==> src/rtl/uart_cmd_decoder_if.sv <==
// Byte handshake between the UART receiver/transmitter pair and the command decoder.
// The UART side is the master; the decoder consumes received bytes and requests acks.
interface uart_cmd_decoder_if;
    logic [7:0] rxd_data;
    logic       rxd_flag;
    logic       txd_flag;
    logic       txd_en;
    logic [7:0] txd_data;

    modport master (
        output rxd_data,
        output rxd_flag,
        output txd_flag,
        input  txd_en,
        input  txd_data
    );

    modport slave (
        input  rxd_data,
        input  rxd_flag,
        input  txd_flag,
        output txd_en,
        output txd_data
    );
endinterface

==> src/rtl/uart_cmd_decoder.sv <==
// Decodes ASCII command bytes into fixed-length button presses and returns a one-byte
// acknowledge (the command itself, or '?' for unknown bytes) to the UART transmitter.
module uart_cmd_decoder #(
    parameter int HOLD_CYCLES = 2_000_000,
    parameter bit ACK_ENABLE  = 1'b1
) (
    input  logic              i_clk,
    input  logic              i_rst_n,
    uart_cmd_decoder_if.slave bus,
    output logic              o_bt_w,
    output logic              o_bt_s,
    output logic              o_bt_a,
    output logic              o_bt_d,
    output logic              o_bt_st,
    output logic [15:0]       o_led,
    output logic [7:0]        o_err_cnt
);

    localparam int          NUM_BT  = 5;
    localparam logic [23:0] HOLD    = 24'(HOLD_CYCLES);
    localparam logic [7:0]  ACK_BAD = 8'h3F;

    typedef enum logic [1:0] {
        ACK_IDLE,
        ACK_SEND,
        ACK_WAIT
    } ackState_t;

    logic [NUM_BT-1:0] w_hit;
    logic              w_valid;
    logic [23:0]       r_cnt     [NUM_BT];
    logic [23:0]       w_cntNext [NUM_BT];
    logic [NUM_BT-1:0] r_bt;
    logic [7:0]        r_lastCmd;
    logic [7:0]        r_errCnt;
    logic [7:0]        r_pendData;
    logic              r_pendV;
    logic [7:0]        r_txdData;
    ackState_t         r_state;
    ackState_t         w_stateNext;
    logic              w_txdEn;
    logic              w_ackLoad;

    // Button index order: 0=W, 1=S, 2=A, 3=D, 4=ST
    always_comb begin
        w_hit = '0;
        case (bus.rxd_data)
            8'h41:        w_hit[0] = 1'b1;
            8'h42:        w_hit[1] = 1'b1;
            8'h43:        w_hit[2] = 1'b1;
            8'h44:        w_hit[3] = 1'b1;
            8'h46, 8'h4E: w_hit[4] = 1'b1;
            default:      w_hit    = '0;
        endcase
        w_valid = |w_hit;
    end

    always_comb begin
        for (int i = 0; i < NUM_BT; i++) begin
            w_cntNext[i] = r_cnt[i];
            if (bus.rxd_flag && w_hit[i]) begin
                w_cntNext[i] = HOLD;
            end else if (r_cnt[i] != '0) begin
                w_cntNext[i] = r_cnt[i] - 24'd1;
            end
        end
    end

    // Registering (next count != 0) makes the button rise the cycle after the byte
    // and stay high for exactly HOLD_CYCLES cycles.
    always_ff @(posedge i_clk or negedge i_rst_n) begin
        if (!i_rst_n) begin
            for (int i = 0; i < NUM_BT; i++) begin
                r_cnt[i] <= '0;
            end
            r_bt <= '0;
        end else begin
            for (int i = 0; i < NUM_BT; i++) begin
                r_cnt[i] <= w_cntNext[i];
                r_bt[i]  <= (w_cntNext[i] != '0);
            end
        end
    end

    always_ff @(posedge i_clk or negedge i_rst_n) begin
        if (!i_rst_n) begin
            r_lastCmd <= '0;
            r_errCnt  <= '0;
        end else if (bus.rxd_flag) begin
            if (w_valid) begin
                r_lastCmd <= bus.rxd_data;
            end else if (r_errCnt != 8'hFF) begin
                r_errCnt <= r_errCnt + 8'd1;
            end
        end
    end

    // A new byte wins over the FSM consuming the entry, so the newest ack is never lost.
    always_ff @(posedge i_clk or negedge i_rst_n) begin
        if (!i_rst_n) begin
            r_pendData <= '0;
            r_pendV    <= 1'b0;
        end else if (bus.rxd_flag) begin
            r_pendData <= w_valid ? bus.rxd_data : ACK_BAD;
            r_pendV    <= 1'b1;
        end else if (w_ackLoad) begin
            r_pendV <= 1'b0;
        end
    end

    always_ff @(posedge i_clk or negedge i_rst_n) begin
        if (!i_rst_n) begin
            r_state <= ACK_IDLE;
        end else begin
            r_state <= w_stateNext;
        end
    end

    always_comb begin
        w_stateNext = r_state;
        w_txdEn     = 1'b0;
        w_ackLoad   = 1'b0;
        case (r_state)
            ACK_IDLE: begin
                if (ACK_ENABLE && r_pendV) begin
                    w_ackLoad   = 1'b1;
                    w_stateNext = ACK_SEND;
                end
            end
            ACK_SEND: begin
                w_txdEn     = 1'b1;
                w_stateNext = ACK_WAIT;
            end
            ACK_WAIT: begin
                if (bus.txd_flag) begin
                    w_stateNext = ACK_IDLE;
                end
            end
            default: w_stateNext = ACK_IDLE;
        endcase
    end

    always_ff @(posedge i_clk or negedge i_rst_n) begin
        if (!i_rst_n) begin
            r_txdData <= '0;
        end else if (w_ackLoad) begin
            r_txdData <= r_pendData;
        end
    end

    assign bus.txd_en   = w_txdEn;
    assign bus.txd_data = r_txdData;

    assign o_bt_w    = r_bt[0];
    assign o_bt_s    = r_bt[1];
    assign o_bt_a    = r_bt[2];
    assign o_bt_d    = r_bt[3];
    assign o_bt_st   = r_bt[4];
    assign o_led     = {r_bt[0], r_bt[1], r_bt[2], r_bt[3], r_bt[4], 3'b000, r_lastCmd};
    assign o_err_cnt = r_errCnt;

endmodule

==> src/flat_wrapper.sv <==
// flat-port wrapper written by rule: the top's interface ports become plain ports
module uart_cmd_decoder_flat 
#(
    parameter int HOLD_CYCLES = 2_000_000,
    parameter bit ACK_ENABLE  = 1'b1
)
  (i_clk, i_rst_n, o_bt_w, o_bt_s, o_bt_a, o_bt_d, o_bt_st, o_led, o_err_cnt, bus_rxd_data, bus_rxd_flag, bus_txd_flag, bus_txd_en, bus_txd_data);
  uart_cmd_decoder_if bus_i ();
  input  logic i_clk;
  input  logic i_rst_n;
  output logic o_bt_w;
  output logic o_bt_s;
  output logic o_bt_a;
  output logic o_bt_d;
  output logic o_bt_st;
  output logic [15:0] o_led;
  output logic [7:0] o_err_cnt;
  input wire logic [$bits(bus_i.rxd_data)-1:0] bus_rxd_data;
  input wire logic [$bits(bus_i.rxd_flag)-1:0] bus_rxd_flag;
  input wire logic [$bits(bus_i.txd_flag)-1:0] bus_txd_flag;
  output wire logic [$bits(bus_i.txd_en)-1:0] bus_txd_en;
  output wire logic [$bits(bus_i.txd_data)-1:0] bus_txd_data;
  assign bus_i.rxd_data = bus_rxd_data;
  assign bus_i.rxd_flag = bus_rxd_flag;
  assign bus_i.txd_flag = bus_txd_flag;
  assign bus_txd_en = bus_i.txd_en;
  assign bus_txd_data = bus_i.txd_data;
  uart_cmd_decoder #(.HOLD_CYCLES(HOLD_CYCLES), .ACK_ENABLE(ACK_ENABLE)) u_core (.i_clk(i_clk), .i_rst_n(i_rst_n), .bus(bus_i), .o_bt_w(o_bt_w), .o_bt_s(o_bt_s), .o_bt_a(o_bt_a), .o_bt_d(o_bt_d), .o_bt_st(o_bt_st), .o_led(o_led), .o_err_cnt(o_err_cnt));
endmodule
==> config.mk <==
export PLATFORM = asap7
export DESIGN_NAME = uart_cmd_decoder_flat
export DESIGN_NICKNAME = d
export VERILOG_FILES = /design/src/rtl/uart_cmd_decoder_if.sv /design/src/rtl/uart_cmd_decoder.sv /design/src/flat_wrapper.sv
export SDC_FILE = /design/constraint.sdc
export NUM_CORES = 1
export LEC_CHECK = 0
export BUFFER_PORTS_ARGS = -buffer_cell BUFx2_ASAP7_75t_R
export CAP_MARGIN = 40
export CORE_MARGIN = 1.5
export CORE_UTILIZATION = 40
export CORNER = TC
export DETAILED_ROUTE_END_ITERATION = 6
export PLACE_DENSITY = 0.72
export SLEW_MARGIN = 20
export SYNTH_ARGS = -nofsm -noshare
export SYNTH_HDL_FRONTEND = slang
export SYNTH_SLANG_ARGS = --single-unit
export TNS_END_PERCENT = 1
==> constraint.sdc <==
# times in ps, capacitances in fF
create_clock -name i_clk -period 365 [get_ports i_clk]
set_input_delay 91.25 -clock i_clk [delete_from_list [all_inputs] [get_ports i_clk]]
set_output_delay 91.25 -clock i_clk [all_outputs]
set_load 2 [all_outputs]
==> results of run 1 <==
[area by class of cell]
| cell class | count | area [µm²] |
|---|---|---|
| sequential | 156 | 59.1 |
| clock buffer | 23 | 4.51 |
| clock inverter | 9 | 1.09 |
| timing repair buffer | 157 | 13.5 |
| tie | 160 | 7.00 |
| tap | 128 | 3.73 |
| fill | 1533 | 152 |
| inverter | 68 | 2.97 |
| multi-input combinational | 546 | 59.5 |
[critical path, stage by stage (launching register included)]
cell and delay [ps]:
DFFASRHQNx1_ASAP7_75t_R 63, AND4x2_ASAP7_75t_R 48, BUFx3_ASAP7_75t_R 23, AND4x1_ASAP7_75t_R 33
XNOR2x2_ASAP7_75t_R 38, OA21x2_ASAP7_75t_R 24, OR5x1_ASAP7_75t_R 46, AO221x1_ASAP7_75t_R 32
OR5x1_ASAP7_75t_R 46
[cell usage after synthesis (2+ instances only)]
cell / n
AND5x2_ASAP7_75t_R: 4
INVx1_ASAP7_75t_R: 68
NAND2x1_ASAP7_75t_R: 22
AND3x1_ASAP7_75t_R: 66
AOI21x1_ASAP7_75t_R: 24
DFFASRHQNx1_ASAP7_75t_R: 156
AND5x1_ASAP7_75t_R: 18
NAND3x1_ASAP7_75t_R: 7
AOI22x1_ASAP7_75t_R: 4
OR4x1_ASAP7_75t_R: 12
AO21x1_ASAP7_75t_R: 41
AOI211x1_ASAP7_75t_R: 5
XOR2x2_ASAP7_75t_R: 3
OA22x2_ASAP7_75t_R: 2
OA21x2_ASAP7_75t_R: 50
AO221x1_ASAP7_75t_R: 4
BUFx2_ASAP7_75t_R: 29
AND4x1_ASAP7_75t_R: 59
XNOR2x2_ASAP7_75t_R: 61
OR2x2_ASAP7_75t_R: 10
BUFx3_ASAP7_75t_R: 3
OR3x1_ASAP7_75t_R: 13
AND2x2_ASAP7_75t_R: 84
OR5x1_ASAP7_75t_R: 13
OAI21x1_ASAP7_75t_R: 6
BUFx6f_ASAP7_75t_R: 3
NOR2x1_ASAP7_75t_R: 30
OA31x2_ASAP7_75t_R: 2
NOR3x1_ASAP7_75t_R: 2
[power breakdown]
group          total, mW  internal (mW)  leakage [nW]  switching [mW]
combinational      0.594          0.328          84.3           0.265
clock              0.472          0.267          7.76           0.205
sequential         0.755          0.638          29.5           0.116
[flip-flops by register name (all words and copies together) (netlist names)]
signal	count
u_core.bus.txd_data	6
u_core.o_err_cnt	8
u_core.r_pendV	1
u_core.r_pendData	6
u_core.r_state	2
u_core.r_lastCmd	8
u_core.r_bt	5
u_core.r_cnt	120
[stage by stage]
step / area [µm²] / power (mW) / std cells / setup slack [ps] / hold WS [ps]
finish: 151 / 1.82 / 1247 / 2.61 / 16.4
global route: 151 / 1.88 / 1247 / -1.76 / 13.1
CTS: 151 / 1.82 / 1243 / 2.52 / 17.9
detailed placement: 145 / 1.35 / 1211 / -13.9 / 59.2
global placement: 145 / 1.34 / 1211 / -8.81 / 58.5
floorplan: 131 / 1.18 / 965 / -1.85 / 56.3
[worst max path at each step]
stage	start	endpoint	slack [ps]	cells past startpoint
final	u_core.r_cnt[29]	u_core.r_bt[3]	3	8
after global routing	u_core.r_cnt[30]	u_core.r_bt[3]	-2	8
after CTS	u_core.r_cnt[73]	u_core.r_bt[1]	3	7
after detailed placement	bus_rxd_data[3]	u_core.r_bt[0]	-14	8
after global placement	bus_rxd_data[3]	u_core.r_bt[0]	-9	8
after floorplan	u_core.r_cnt[28]	u_core.r_bt[3]	-2	7
[timing repair]
action	4_1_cts	5_1_grt
gates cloned	0	0
setup endpoints to repair	1	3
setup buffers	0	4
resized for setup	1	6
pin swaps	0	3
hold buffers	0	0
[cell usage in the layout (no fill, tap or decap), types with 4 or more instances in the layout]
master and instances:
TIELOx1_ASAP7_75t_R 4, OR4x1_ASAP7_75t_R 12, XNOR2x2_ASAP7_75t_R 61, AND3x1_ASAP7_75t_R 63, AO21x1_ASAP7_75t_R 41, AOI21x1_ASAP7_75t_R 24
OR5x1_ASAP7_75t_R 13, BUFx6f_ASAP7_75t_R 5, DFFASRHQNx1_ASAP7_75t_R 156, OR2x2_ASAP7_75t_R 10, INVx1_ASAP7_75t_R 68, OR3x1_ASAP7_75t_R 13
AOI22x1_ASAP7_75t_R 4, AO221x1_ASAP7_75t_R 4, OA21x2_ASAP7_75t_R 50, AND5x2_ASAP7_75t_R 5, AND2x2_ASAP7_75t_R 83, NOR2x1_ASAP7_75t_R 30
OAI21x1_ASAP7_75t_R 6, NAND2x1_ASAP7_75t_R 22, AND5x1_ASAP7_75t_R 17, BUFx2_ASAP7_75t_R 44, BUFx3_ASAP7_75t_R 106, AND4x1_ASAP7_75t_R 57
AOI211x1_ASAP7_75t_R 5, BUFx10_ASAP7_75t_R 20, NAND3x1_ASAP7_75t_R 7, TIEHIx1_ASAP7_75t_R 156
[logic make-up (layout without fill, tap and decap cells)]
group	count (synthesis)	after routing	synth area share
simple gates	341	341	0.269
compound gates	140	140	0.123
buf+inv	103	257	0.0467
xor+xnor	64	64	0.0828
fa+ha+maj	1	1	0.00106
flops	156	156	0.477
other cells	2	160	0.000705
[routing by layer]
metal,up-vias,GRT usage,routed length (µm)
M7,-,0,0
M6,0,0,0
M5,0,0.0123,26
M4,26,0.0162,178
M3,391,0.127,1120
M2,4838,0.163,968
M1,3265,-,-
==> tab_implementation.tex, run 1 <==
\begin{tabular}{lr}
\hline
Metric & Value \\
\hline
\multicolumn{2}{l}{\textbf{Setup path}} \\
\quad FF-to-FF Start & u\_core.r\_cnt[29] \\
\quad Start-to-end type of the worst setup path & reg -> reg \\
\quad Setup slack of the worst register-to-register path & around 2.6 ps \\
\quad Type of origin of the critical path & register \\
\quad Critical path arrival & about 440 ps \\
\quad Maximum fanout along the worst path & 5 \\
\quad CP Data Required Time & approximately 440 ps \\
\quad Worst reg2reg path depth & 8 \\
\quad Nature of the critical path endpoint & register \\
\quad RR Endpoint & u\_core.r\_bt[3] \\
\multicolumn{2}{l}{\textbf{Detailed routing}} \\
\quad Number of design rule violations left after detail routing & 0 \\
\quad Number of nets with antenna violations after detailed routing & 0 \\
\quad Count of TritonRoute iterations in the first routing pass & 4 \\
\quad Detailed-route wire length per cell & roughly 1.8 µm \\
\quad DRC violation total after the first TritonRoute iteration & 176 \\
\quad Total via count after detailed routing & between 8,000 and 9,000 \\
\quad Via density & $\sim$6.8 \\
\quad Aggregate routed wire length & 2300 µm \\
\multicolumn{2}{l}{\textbf{Placement}} \\
\quad Half-perimeter wire length after detailed placement & 1730 µm \\
\quad Routability-driven placement congestion ratio & 0.568 \\
\quad Port Buffer Count & 45 \\
\multicolumn{2}{l}{\textbf{Layout}} \\
\quad Fraction of final layout cells sized beyond drive strength 1 & 0.370 \\
\quad Layout-stage area growth over the synthesis result & 22.1\% \\
\quad Final core area utilization & 0.499 \\
\quad Antenna diode count & 0 \\
\quad \# nets final & approximately 1,100 \\
\multicolumn{2}{l}{\textbf{Timing}} \\
\quad Timing-limited maximum frequency & between 2000 and 3000 MHz \\
\quad Number of hold-slack violations in the final timing report & 0 \\
\quad Setup skew after layout & just over 6 ps \\
\quad Number of pins with negative max-slew slack in the final report & 0 \\
\quad Final TNS setup & 0 ps \\
\quad Setup repair after global routing missed its margin & yes \\
\quad Relative slew slack & 0.437 \\
\quad Slew at the pin closest to its max-slew limit & between 150 and 200 ps \\
\quad Final clock period utilization by the worst path & 0.993 \\
\quad Time the final worst path needs with I/O delays and setup & approximately 360 ps \\
\quad Setup violators final & 0 \\
\multicolumn{2}{l}{\textbf{Floorplanning}} \\
\quad Chip height & about 21 µm \\
\quad Site row count & 64 \\
\quad Effective utilization at floorplan & 0.409 \\
\quad Top-level port count & 50 \\
\quad Die ar. & between 400 and 500 µm² \\
\quad Chip width & approximately 21 µm \\
\quad Standard cell core area & 303 µm² \\
\multicolumn{2}{l}{\textbf{Logic synthesis}} \\
\quad Async S/R FF share, synth & 1.00 \\
\quad Total of flip-flops plus latches after synthesis & 156 \\
\quad Netlist Area Pre-Place & $\sim$120 µm² \\
\quad Library cell occupying the most area in the post-synthesis netlist & DFFASRHQNx1\_ASAP7\_75t\_R \\
\quad Yosys top cell area share & 0.477 \\
\quad Largest cells by area after synthesis & DFFASRHQNx1\_ASAP7\_75t\_R, XNOR2x2\_ASAP7\_75t\_R, AND2x2\_ASAP7\_75t\_R \\
\quad Synthesized netlist cell count & 807 \\
\quad Avg Inst Size Synth & 0.154 µm² \\
\quad Top\_reg\_cell synth & DFFASRHQNx1\_ASAP7\_75t\_R \\
\quad Unique cell type count in the Yosys netlist & 35 \\
\quad Part of the Yosys area used for sequential elements & 0.477 \\
\quad Number of warnings issued by yosys & 1 \\
\multicolumn{2}{l}{\textbf{Power and ir drop}} \\
\quad Worst vdd ir & 0.00394 V \\
\quad Power density cells & 12,000 nW/µm² \\
\quad Static power due to leakage & 122 nW \\
\multicolumn{2}{l}{\textbf{Global route}} \\
\quad Via count of the first global-routing pass & slightly below 8,000 \\
\quad Global-route wire length before repair & around 3800 µm \\
\quad Maximum number of pins on one net before global-route repair & 84 \\
\quad Total grt overflow & 0 \\
\quad Tot GR Track Use & 0.0652 \\
\multicolumn{2}{l}{\textbf{Flow run}} \\
\quad Max-Cap Viols & 0 \\
\multicolumn{2}{l}{\textbf{Clocking}} \\
\quad H-Tree Level Count & 4 \\
\quad Register clock-pin slew on the reported worst setup and hold paths & around 17 ps \\
\quad TritonCTS clock tree & done \\
\quad Number of clock sinks & roughly 160 \\
\quad Number of buffers on the longest clock path & 2 \\
\quad Insertion delay of the later-clocked pin in the worst-skew pair & about 86 ps \\
\quad Root buffer cell & BUFx4\_ASAP7\_75t\_R \\
\quad Number of buffers inserted during clock tree synthesis & 17 \\
\multicolumn{2}{l}{\textbf{Outcome}} \\
\quad Status & finished, final reports clean \\
\multicolumn{2}{l}{\textbf{Worst hold path}} \\
\quad Class of the tightest hold or removal check & in -> async \\
\hline
\end{tabular}
(Power assumes the default switching activity.)
==> run 2, diff against run 1 <==
- GPL_TIMING_DRIVEN: default -> 0
==> run 2 against run 1 <==
Clock-buffer cell count is 1 higher; fmax is 0.21% lower; first-iteration DRC count is 17% lower; clock skew is 0.22 ps lower; global-route usage is 0.14 points lower; final cell count is 1.4% lower; sequential share of layout area is 0.11 points higher; flip-flop and latch count stayed put; setup slack worse by 0.78 ps; clock power is 3% lower; via count is 0.90% higher; worst hold slack better by 4.3 ps; largest power group unchanged.
==> tab_implementation.tex, run 2 (same netlist as run 1, synthesis figures left out) <==
\begin{tabular}{lr}
\hline
Metric & Value \\
\hline
\multicolumn{2}{l}{\textbf{Outcome}} \\
\quad Status & finished, final reports clean \\
\multicolumn{2}{l}{\textbf{Detailed routing}} \\
\quad DRC violation total after the first TritonRoute iteration & around 150 \\
\quad Count of TritonRoute iterations in the first routing pass & 4 \\
\quad Aggregate routed wire length & about 2300 µm \\
\quad Number of nets with antenna violations after detailed routing & 0 \\
\quad Via density & roughly 7 \\
\quad Total via count after detailed routing & about 8,600 \\
\quad Detailed-route wire length per cell & around 1.8 µm \\
\quad Number of design rule violations left after detail routing & 0 \\
\multicolumn{2}{l}{\textbf{Clocking}} \\
\quad Root buffer cell & BUFx4\_ASAP7\_75t\_R \\
\quad Number of buffers inserted during clock tree synthesis & 17 \\
\quad Number of clock sinks & 156 \\
\quad Number of buffers on the longest clock path & 2 \\
\quad TritonCTS clock tree & done \\
\quad H-Tree Level Count & 4 \\
\quad Register clock-pin slew on the reported worst setup and hold paths & approximately 16 ps \\
\quad Insertion delay of the later-clocked pin in the worst-skew pair & roughly 86 ps \\
\multicolumn{2}{l}{\textbf{Layout}} \\
\quad Cell area after layout & $\sim$150 µm² \\
\quad Layout-stage area growth over the synthesis result & 21.8\% \\
\quad Commonest non-fill, non-tap cells in the layout & DFFASRHQNx1\_ASAP7\_75t\_R, TIEHIx1\_ASAP7\_75t\_R, AND2x2\_ASAP7\_75t\_R \\
\quad Antenna diode count & 0 \\
\quad Fraction of final layout cells sized beyond drive strength 1 & 0.375 \\
\quad \# nets final & about 1,100 \\
\quad Biggest register & u\_core.r\_cnt \\
\quad Number of fillers in the final layout & between 1,000 and 1,500 \\
\quad Max FFs per register & between 100 and 150 \\
\quad Final core area utilization & 0.498 \\
\multicolumn{2}{l}{\textbf{Timing}} \\
\quad Number of pins with negative max-slew slack in the final report & 0 \\
\quad Setup skew after layout & between 5 and 6 ps \\
\quad Min Hold Slack & about 21 ps \\
\quad Final clock period utilization by the worst path & 0.995 \\
\quad Final TNS setup & 0 ps \\
\quad Setup repair after global routing missed its margin & yes \\
\quad Slew at the pin closest to its max-slew limit & $\sim$160 ps \\
\quad Setup violators final & 0 \\
\quad Relative slew slack & 0.492 \\
\quad Time the final worst path needs with I/O delays and setup & between 300 and 400 ps \\
\quad Timing-limited maximum frequency & 2750 MHz \\
\quad Number of hold-slack violations in the final timing report & 0 \\
\multicolumn{2}{l}{\textbf{Power and ir drop}} \\
\quad Worst vdd ir & 0.00468 V \\
\quad Power Total & around 1.8 mW \\
\quad Power density cells & 12,000 nW/µm² \\
\quad Static power due to leakage & roughly 120 nW \\
\multicolumn{2}{l}{\textbf{Setup path}} \\
\quad CP Data Required Time & 441 ps \\
\quad Nature of the critical path endpoint & register \\
\quad Combined buffer and inverter count along the critical path & 1 \\
\quad Start-to-end type of the worst setup path & reg -> reg \\
\quad Delay of the slowest cell on the worst path & a little over 60 ps \\
\quad Maximum fanout along the worst path & 10 \\
\quad Cell family contributing the most delay on the critical path & simple AND/OR/NAND/NOR gates \\
\quad Cell seen most often among critical-path stages & OR5x1\_ASAP7\_75t\_R \\
\quad Critical path arrival & about 440 ps \\
\quad Type of origin of the critical path & register \\
\quad Setup slack of the worst register-to-register path & around 1.8 ps \\
\quad List of cells traversed by the critical path & AND3x1, BUFx4f, AND5x2, AND3x2, XNOR2x2, OR5x1, AO221x1, OR5x1 \\
\quad Crit-path slowest cell & DFFASRHQNx1\_ASAP7\_75t\_R \\
\multicolumn{2}{l}{\textbf{Placement}} \\
\quad Half-perimeter wire length after detailed placement & 1580 µm \\
\quad Routability-driven placement congestion ratio & around 0.55 \\
\quad Total cell area at the placement stage & around 140 µm² \\
\quad Port Buffer Count & 43 \\
\multicolumn{2}{l}{\textbf{Global route}} \\
\quad Maximum number of pins on one net before global-route repair & slightly below 70 \\
\quad Total grt overflow & 0 \\
\quad Via count of the first global-routing pass & between 7,000 and 8,000 \\
\quad Global-route wire length before repair & around 3700 µm \\
\quad Tot GR Track Use & 0.0638 \\
\multicolumn{2}{l}{\textbf{Floorplanning}} \\
\quad Die ar. & 425 µm² \\
\quad Site row count & 64 \\
\quad Chip width & about 21 µm \\
\quad Top-level port count & 50 \\
\quad Effective utilization at floorplan & 0.409 \\
\quad Chip height & 20.6 µm \\
\quad Standard cell core area & between 300 and 400 µm² \\
\multicolumn{2}{l}{\textbf{Flow run}} \\
\quad Max-Cap Viols & 0 \\
\multicolumn{2}{l}{\textbf{Worst hold path}} \\
\quad Class of the tightest hold or removal check & in -> async \\
\hline
\end{tabular}
[run 2: repair_timing]
| item | CTS | global route |
|---|---|---|
| setup buffers | 30 | 32 |
| endpoints found under the hold margin | 0 | 1 |
| gates resized for setup | 12 | 11 |
| endpoints found under the setup margin | 5 | 5 |
| pin swaps | 15 | 21 |
| hold buffers | 0 | 1 |
[run 2: area by class of cell]
class / count / area (µm²) / area share
sequential: 156 / 59.1 / 0.392
inverter: 68 / 2.97 / 0.0197
buffer: 33 / 2.74 / 0.0181
clock buffer: 24 / 4.58 / 0.0303
tap: 128 / 3.73 / 0.0247
timing repair buffer: 108 / 9.72 / 0.0644
clock inverter: 7 / 0.627 / 0.00415
tie: 160 / 7.00 / 0.0463
multi-input combinational: 546 / 60.5 / 0.401
[run 2: worst paths after layout]
check,from,endpoint,depth (start not counted)
setup / recovery,u_core.r_cnt[24],u_core.r_bt[3],8
hold / removal,i_rst_n,u_core.o_err_cnt[6],2
setup reg to reg,u_core.r_cnt[24],u_core.r_bt[3],8
hold reg to reg,u_core.r_pendData[6],u_core.r_pendData[6],1
max in group asynchronous,i_rst_n,u_core.r_cnt[30],4
min in group i_clk,bus_rxd_data[3],u_core.r_pendData[3],2
[run 2: per-stage QoR]
stage	std cells	setup WS (ps)
3_5_place_dp	1138	-44.3
6_report	1230	1.83
2_1_floorplan	965	-1.85
5_1_grt	1230	-3.53
4_1_cts	1199	-7.05
3_3_place_gp	1136	-44.9
[run 2: metal layers]
metal / routed length (µm) / up-vias / share of wire / GRT usage
M1: - / 3232 / - / -
M2: 954 / 4918 / 0.42 / 0.160
M3: 1120 / 418 / 0.49 / 0.124
M4: 168 / 29 / 0.074 / 0.0148
M5: 28 / 0 / 0.012 / 0.0131
M6: 0 / 0 / 0 / 0
M7: 0 / - / 0 / 0
[run 2: power by group]
part           internal, mW  switching [mW]  total [mW]
logic                 0.334           0.254       0.588
registers             0.639           0.132       0.771
clock network         0.264           0.196       0.460
total                  1.24           0.582        1.82
==> run 3, diff against run 2 <==
- BUFFER_PORTS_ARGS: -buffer_cell BUFx2_ASAP7_75t_R -> -buffer_cell BUFx4_ASAP7_75t_R
==> run 3 against run 2 <==
Clock-buffer cell count grew 2; largest cell class unchanged; highest routed layer unchanged; the flow now finishes with violations (negative setup slack); worst hold slack got worse by 2.0 ps; routed wire length hardly changed; cell area hardly changed; clock power decreased by 2%; flip-flop and latch count unchanged; final cell count is 1.1% lower.
==> tab_implementation.tex, run 3 (same netlist as run 1, synthesis figures left out) <==
\begin{tabular}{lr}
\hline
Metric & Value \\
\hline
\multicolumn{2}{l}{\textbf{Outcome}} \\
\quad Status & complete, but fails checks \\
\quad Violated checks & negative setup slack \\
\multicolumn{2}{l}{\textbf{Timing}} \\
\quad Setup skew after layout & about 5.8 ps \\
\quad Timing-limited maximum frequency & between 2000 and 3000 MHz \\
\quad Relative slew slack & 0.755 \\
\quad Slew at the pin closest to its max-slew limit & 78.5 ps \\
\quad Final TNS setup & -0.129 ps \\
\quad Setup repair after global routing missed its margin & yes \\
\quad Number of pins with negative max-slew slack in the final report & 0 \\
\quad Time the final worst path needs with I/O delays and setup & 365 ps \\
\quad Number of hold-slack violations in the final timing report & 0 \\
\quad Worst-case setup margin in the final layout & -0.129 ps \\
\quad Final clock period utilization by the worst path & 1.00 \\
\quad Setup violators final & 1 \\
\multicolumn{2}{l}{\textbf{Flow run}} \\
\quad Max-Cap Viols & 0 \\
\multicolumn{2}{l}{\textbf{Floorplanning}} \\
\quad Site row count & 64 \\
\quad Top-level port count & 50 \\
\quad Die ar. & $\sim$420 µm² \\
\quad Chip height & between 20 and 25 µm \\
\quad Effective utilization at floorplan & 0.409 \\
\quad Standard cell core area & 303 µm² \\
\quad Chip width & roughly 21 µm \\
\multicolumn{2}{l}{\textbf{Setup path}} \\
\quad Delay of the slowest cell on the worst path & roughly 63 ps \\
\quad List of cells traversed by the critical path & AND5x2, BUFx3, AND2x2, AND5x1, XNOR2x2, OA31x2, OR4x1, OR4x1 \\
\quad Nature of the critical path endpoint & register \\
\quad CP Data Required Time & 442 ps \\
\quad Crit-path slowest cell & DFFASRHQNx1\_ASAP7\_75t\_R \\
\quad Cell seen most often among critical-path stages & OR4x1\_ASAP7\_75t\_R \\
\quad Critical path arrival & about 440 ps \\
\quad Start-to-end type of the worst setup path & reg -> reg \\
\quad Type of origin of the critical path & register \\
\quad Maximum fanout along the worst path & 5 \\
\multicolumn{2}{l}{\textbf{Clocking}} \\
\quad Insertion delay of the later-clocked pin in the worst-skew pair & 85 ps \\
\quad Number of clock sinks & roughly 160 \\
\quad H-Tree Level Count & 4 \\
\quad Number of buffers on the longest clock path & 2 \\
\quad Root buffer cell & BUFx4\_ASAP7\_75t\_R \\
\quad TritonCTS clock tree & done \\
\quad Number of buffers inserted during clock tree synthesis & 17 \\
\quad Register clock-pin slew on the reported worst setup and hold paths & approximately 15 ps \\
\multicolumn{2}{l}{\textbf{Worst hold path}} \\
\quad Class of the tightest hold or removal check & in -> async \\
\multicolumn{2}{l}{\textbf{Placement}} \\
\quad Half-perimeter wire length after detailed placement & between 1500 and 2000 µm \\
\quad Port Buffer Count & between 40 and 50 \\
\quad Dpl cells & around 1,100 \\
\quad Routability-driven placement congestion ratio & 0.540 \\
\multicolumn{2}{l}{\textbf{Layout}} \\
\quad Final non-filler cell total & about 1,200 \\
\quad Antenna diode count & 0 \\
\quad Fraction of final layout cells sized beyond drive strength 1 & 0.363 \\
\quad \# nets final & roughly 1,100 \\
\quad Number of fillers in the final layout & 1,450 \\
\quad Biggest register & u\_core.r\_cnt \\
\quad Layout-stage area growth over the synthesis result & 21.7\% \\
\quad Max FFs per register & 120 \\
\quad Commonest non-fill, non-tap cells in the layout & DFFASRHQNx1\_ASAP7\_75t\_R, TIEHIx1\_ASAP7\_75t\_R, AND2x2\_ASAP7\_75t\_R \\
\multicolumn{2}{l}{\textbf{Power and ir drop}} \\
\quad Worst vdd ir & between 0.003 and 0.004 V \\
\quad Power density cells & approximately 12,000 nW/µm² \\
\quad Static power due to leakage & between 100 and 150 nW \\
\multicolumn{2}{l}{\textbf{Global route}} \\
\quad Tot GR Track Use & 0.0640 \\
\quad Via count of the first global-routing pass & between 7,000 and 8,000 \\
\quad Maximum number of pins on one net before global-route repair & 70 \\
\quad Global-route wire length before repair & 3630 µm \\
\quad Total grt overflow & 0 \\
\multicolumn{2}{l}{\textbf{Detailed routing}} \\
\quad Detailed-route wire length per cell & $\sim$1.9 µm \\
\quad Aggregate routed wire length & between 2000 and 2500 µm \\
\quad Number of nets with antenna violations after detailed routing & 0 \\
\quad Total via count after detailed routing & between 8,000 and 9,000 \\
\quad Count of TritonRoute iterations in the first routing pass & 4 \\
\quad DRC violation total after the first TritonRoute iteration & 166 \\
\quad Via density & $\sim$7.0 \\
\quad Number of design rule violations left after detail routing & 0 \\
\hline
\end{tabular}
run 3: cell types whose count changed in the layout (fill, tap and decap cells not counted):
cell	before	now
AND5x1_ASAP7_75t_R	12	14
INVx4_ASAP7_75t_R	6	0
BUFx4f_ASAP7_75t_R	2	0
BUFx16f_ASAP7_75t_R	0	1
BUFx2_ASAP7_75t_R	68	26
AND3x4_ASAP7_75t_R	1	2
AND3x1_ASAP7_75t_R	59	61
BUFx4_ASAP7_75t_R	1	43
INVx3_ASAP7_75t_R	0	3
BUFx6f_ASAP7_75t_R	6	7
AND3x2_ASAP7_75t_R	6	3
AND5x2_ASAP7_75t_R	10	8
BUFx3_ASAP7_75t_R	64	53
run 3: final cells by class:
| class | count | area [µm²] | area share |
|---|---|---|---|
| Timing Repair Buffer | 96 | 10.1 | 0.0670 |
| Clock inverter | 4 | 0.321 | 0.00212 |
| Multi-Input combinational cell | 546 | 60.3 | 0.399 |
| Buffer | 32 | 2.70 | 0.0179 |
| Sequential cell | 156 | 59.1 | 0.392 |
| Tap cell | 128 | 3.73 | 0.0247 |
| Tie cell | 160 | 7.00 | 0.0464 |
| Inverter | 68 | 2.97 | 0.0197 |
| Clock buffer | 26 | 4.72 | 0.0313 |
run 3: worst paths after layout:
kind                                 startpoint              endpoint  slack [ps]  depth (start not counted)
setup reg to reg               u_core.r_cnt[97]        u_core.r_bt[0]        -0.1                          8
max in group asynchronous               i_rst_n       u_core.r_cnt[6]         226                          4
hold / removal                          i_rst_n   u_core.o_err_cnt[5]          19                          2
setup / recovery               u_core.r_cnt[97]        u_core.r_bt[0]        -0.1                          8
min in group i_clk              bus_rxd_data[2]   u_core.r_lastCmd[2]          38                          2
hold reg to reg            u_core.r_pendData[6]  u_core.r_pendData[6]          58                          1
run 3: worst max-delay path, delay by kind of cell (launching register included):
family | cells | cell delay, ps
simple gates | 5 | 201
flops | 1 | 63
xor+xnor | 1 | 41
buf+inv | 1 | 26
compound gates | 1 | 25
run 3: timing repair:
item,in CTS,in global routing
hold buffers,0,0
endpoints found under the setup margin,5,5
resized for setup,14,7
setup buffers,32,18
pin swaps,12,12
run 3: metal layers:
| layer | share of wire | track usage | wire (µm) |
|---|---|---|---|
| M5 | 0.013 | 0.0141 | 30 |
| M4 | 0.080 | 0.0157 | 182 |
| M2 | 0.42 | 0.158 | 945 |
| M7 | 0 | 0 | 0 |
| M6 | 0 | 0 | 0 |
| M3 | 0.49 | 0.125 | 1110 |
run 3: through the flow:
stage / setup WS, ps / power (mW) / instance area, µm² / hold WS (ps) / utilization
after CTS: -5.17 / 1.78 / 149 / 17.7 / 0.493
after global placement: -54.9 / 1.28 / 139 / 58.9 / 0.460
after global routing: -5.67 / 1.85 / 151 / 14.1 / 0.498
after detailed placement: -55.0 / 1.29 / 141 / 59.2 / 0.464
after floorplan: -1.85 / 1.18 / 131 / 56.3 / -
final: -0.129 / 1.79 / 151 / 18.6 / 0.498
run 3: report_power, final:
group	switching, mW	internal, mW
clock	0.185	0.265
sequential	0.137	0.639
combinational	0.240	0.325
total	0.562	1.23
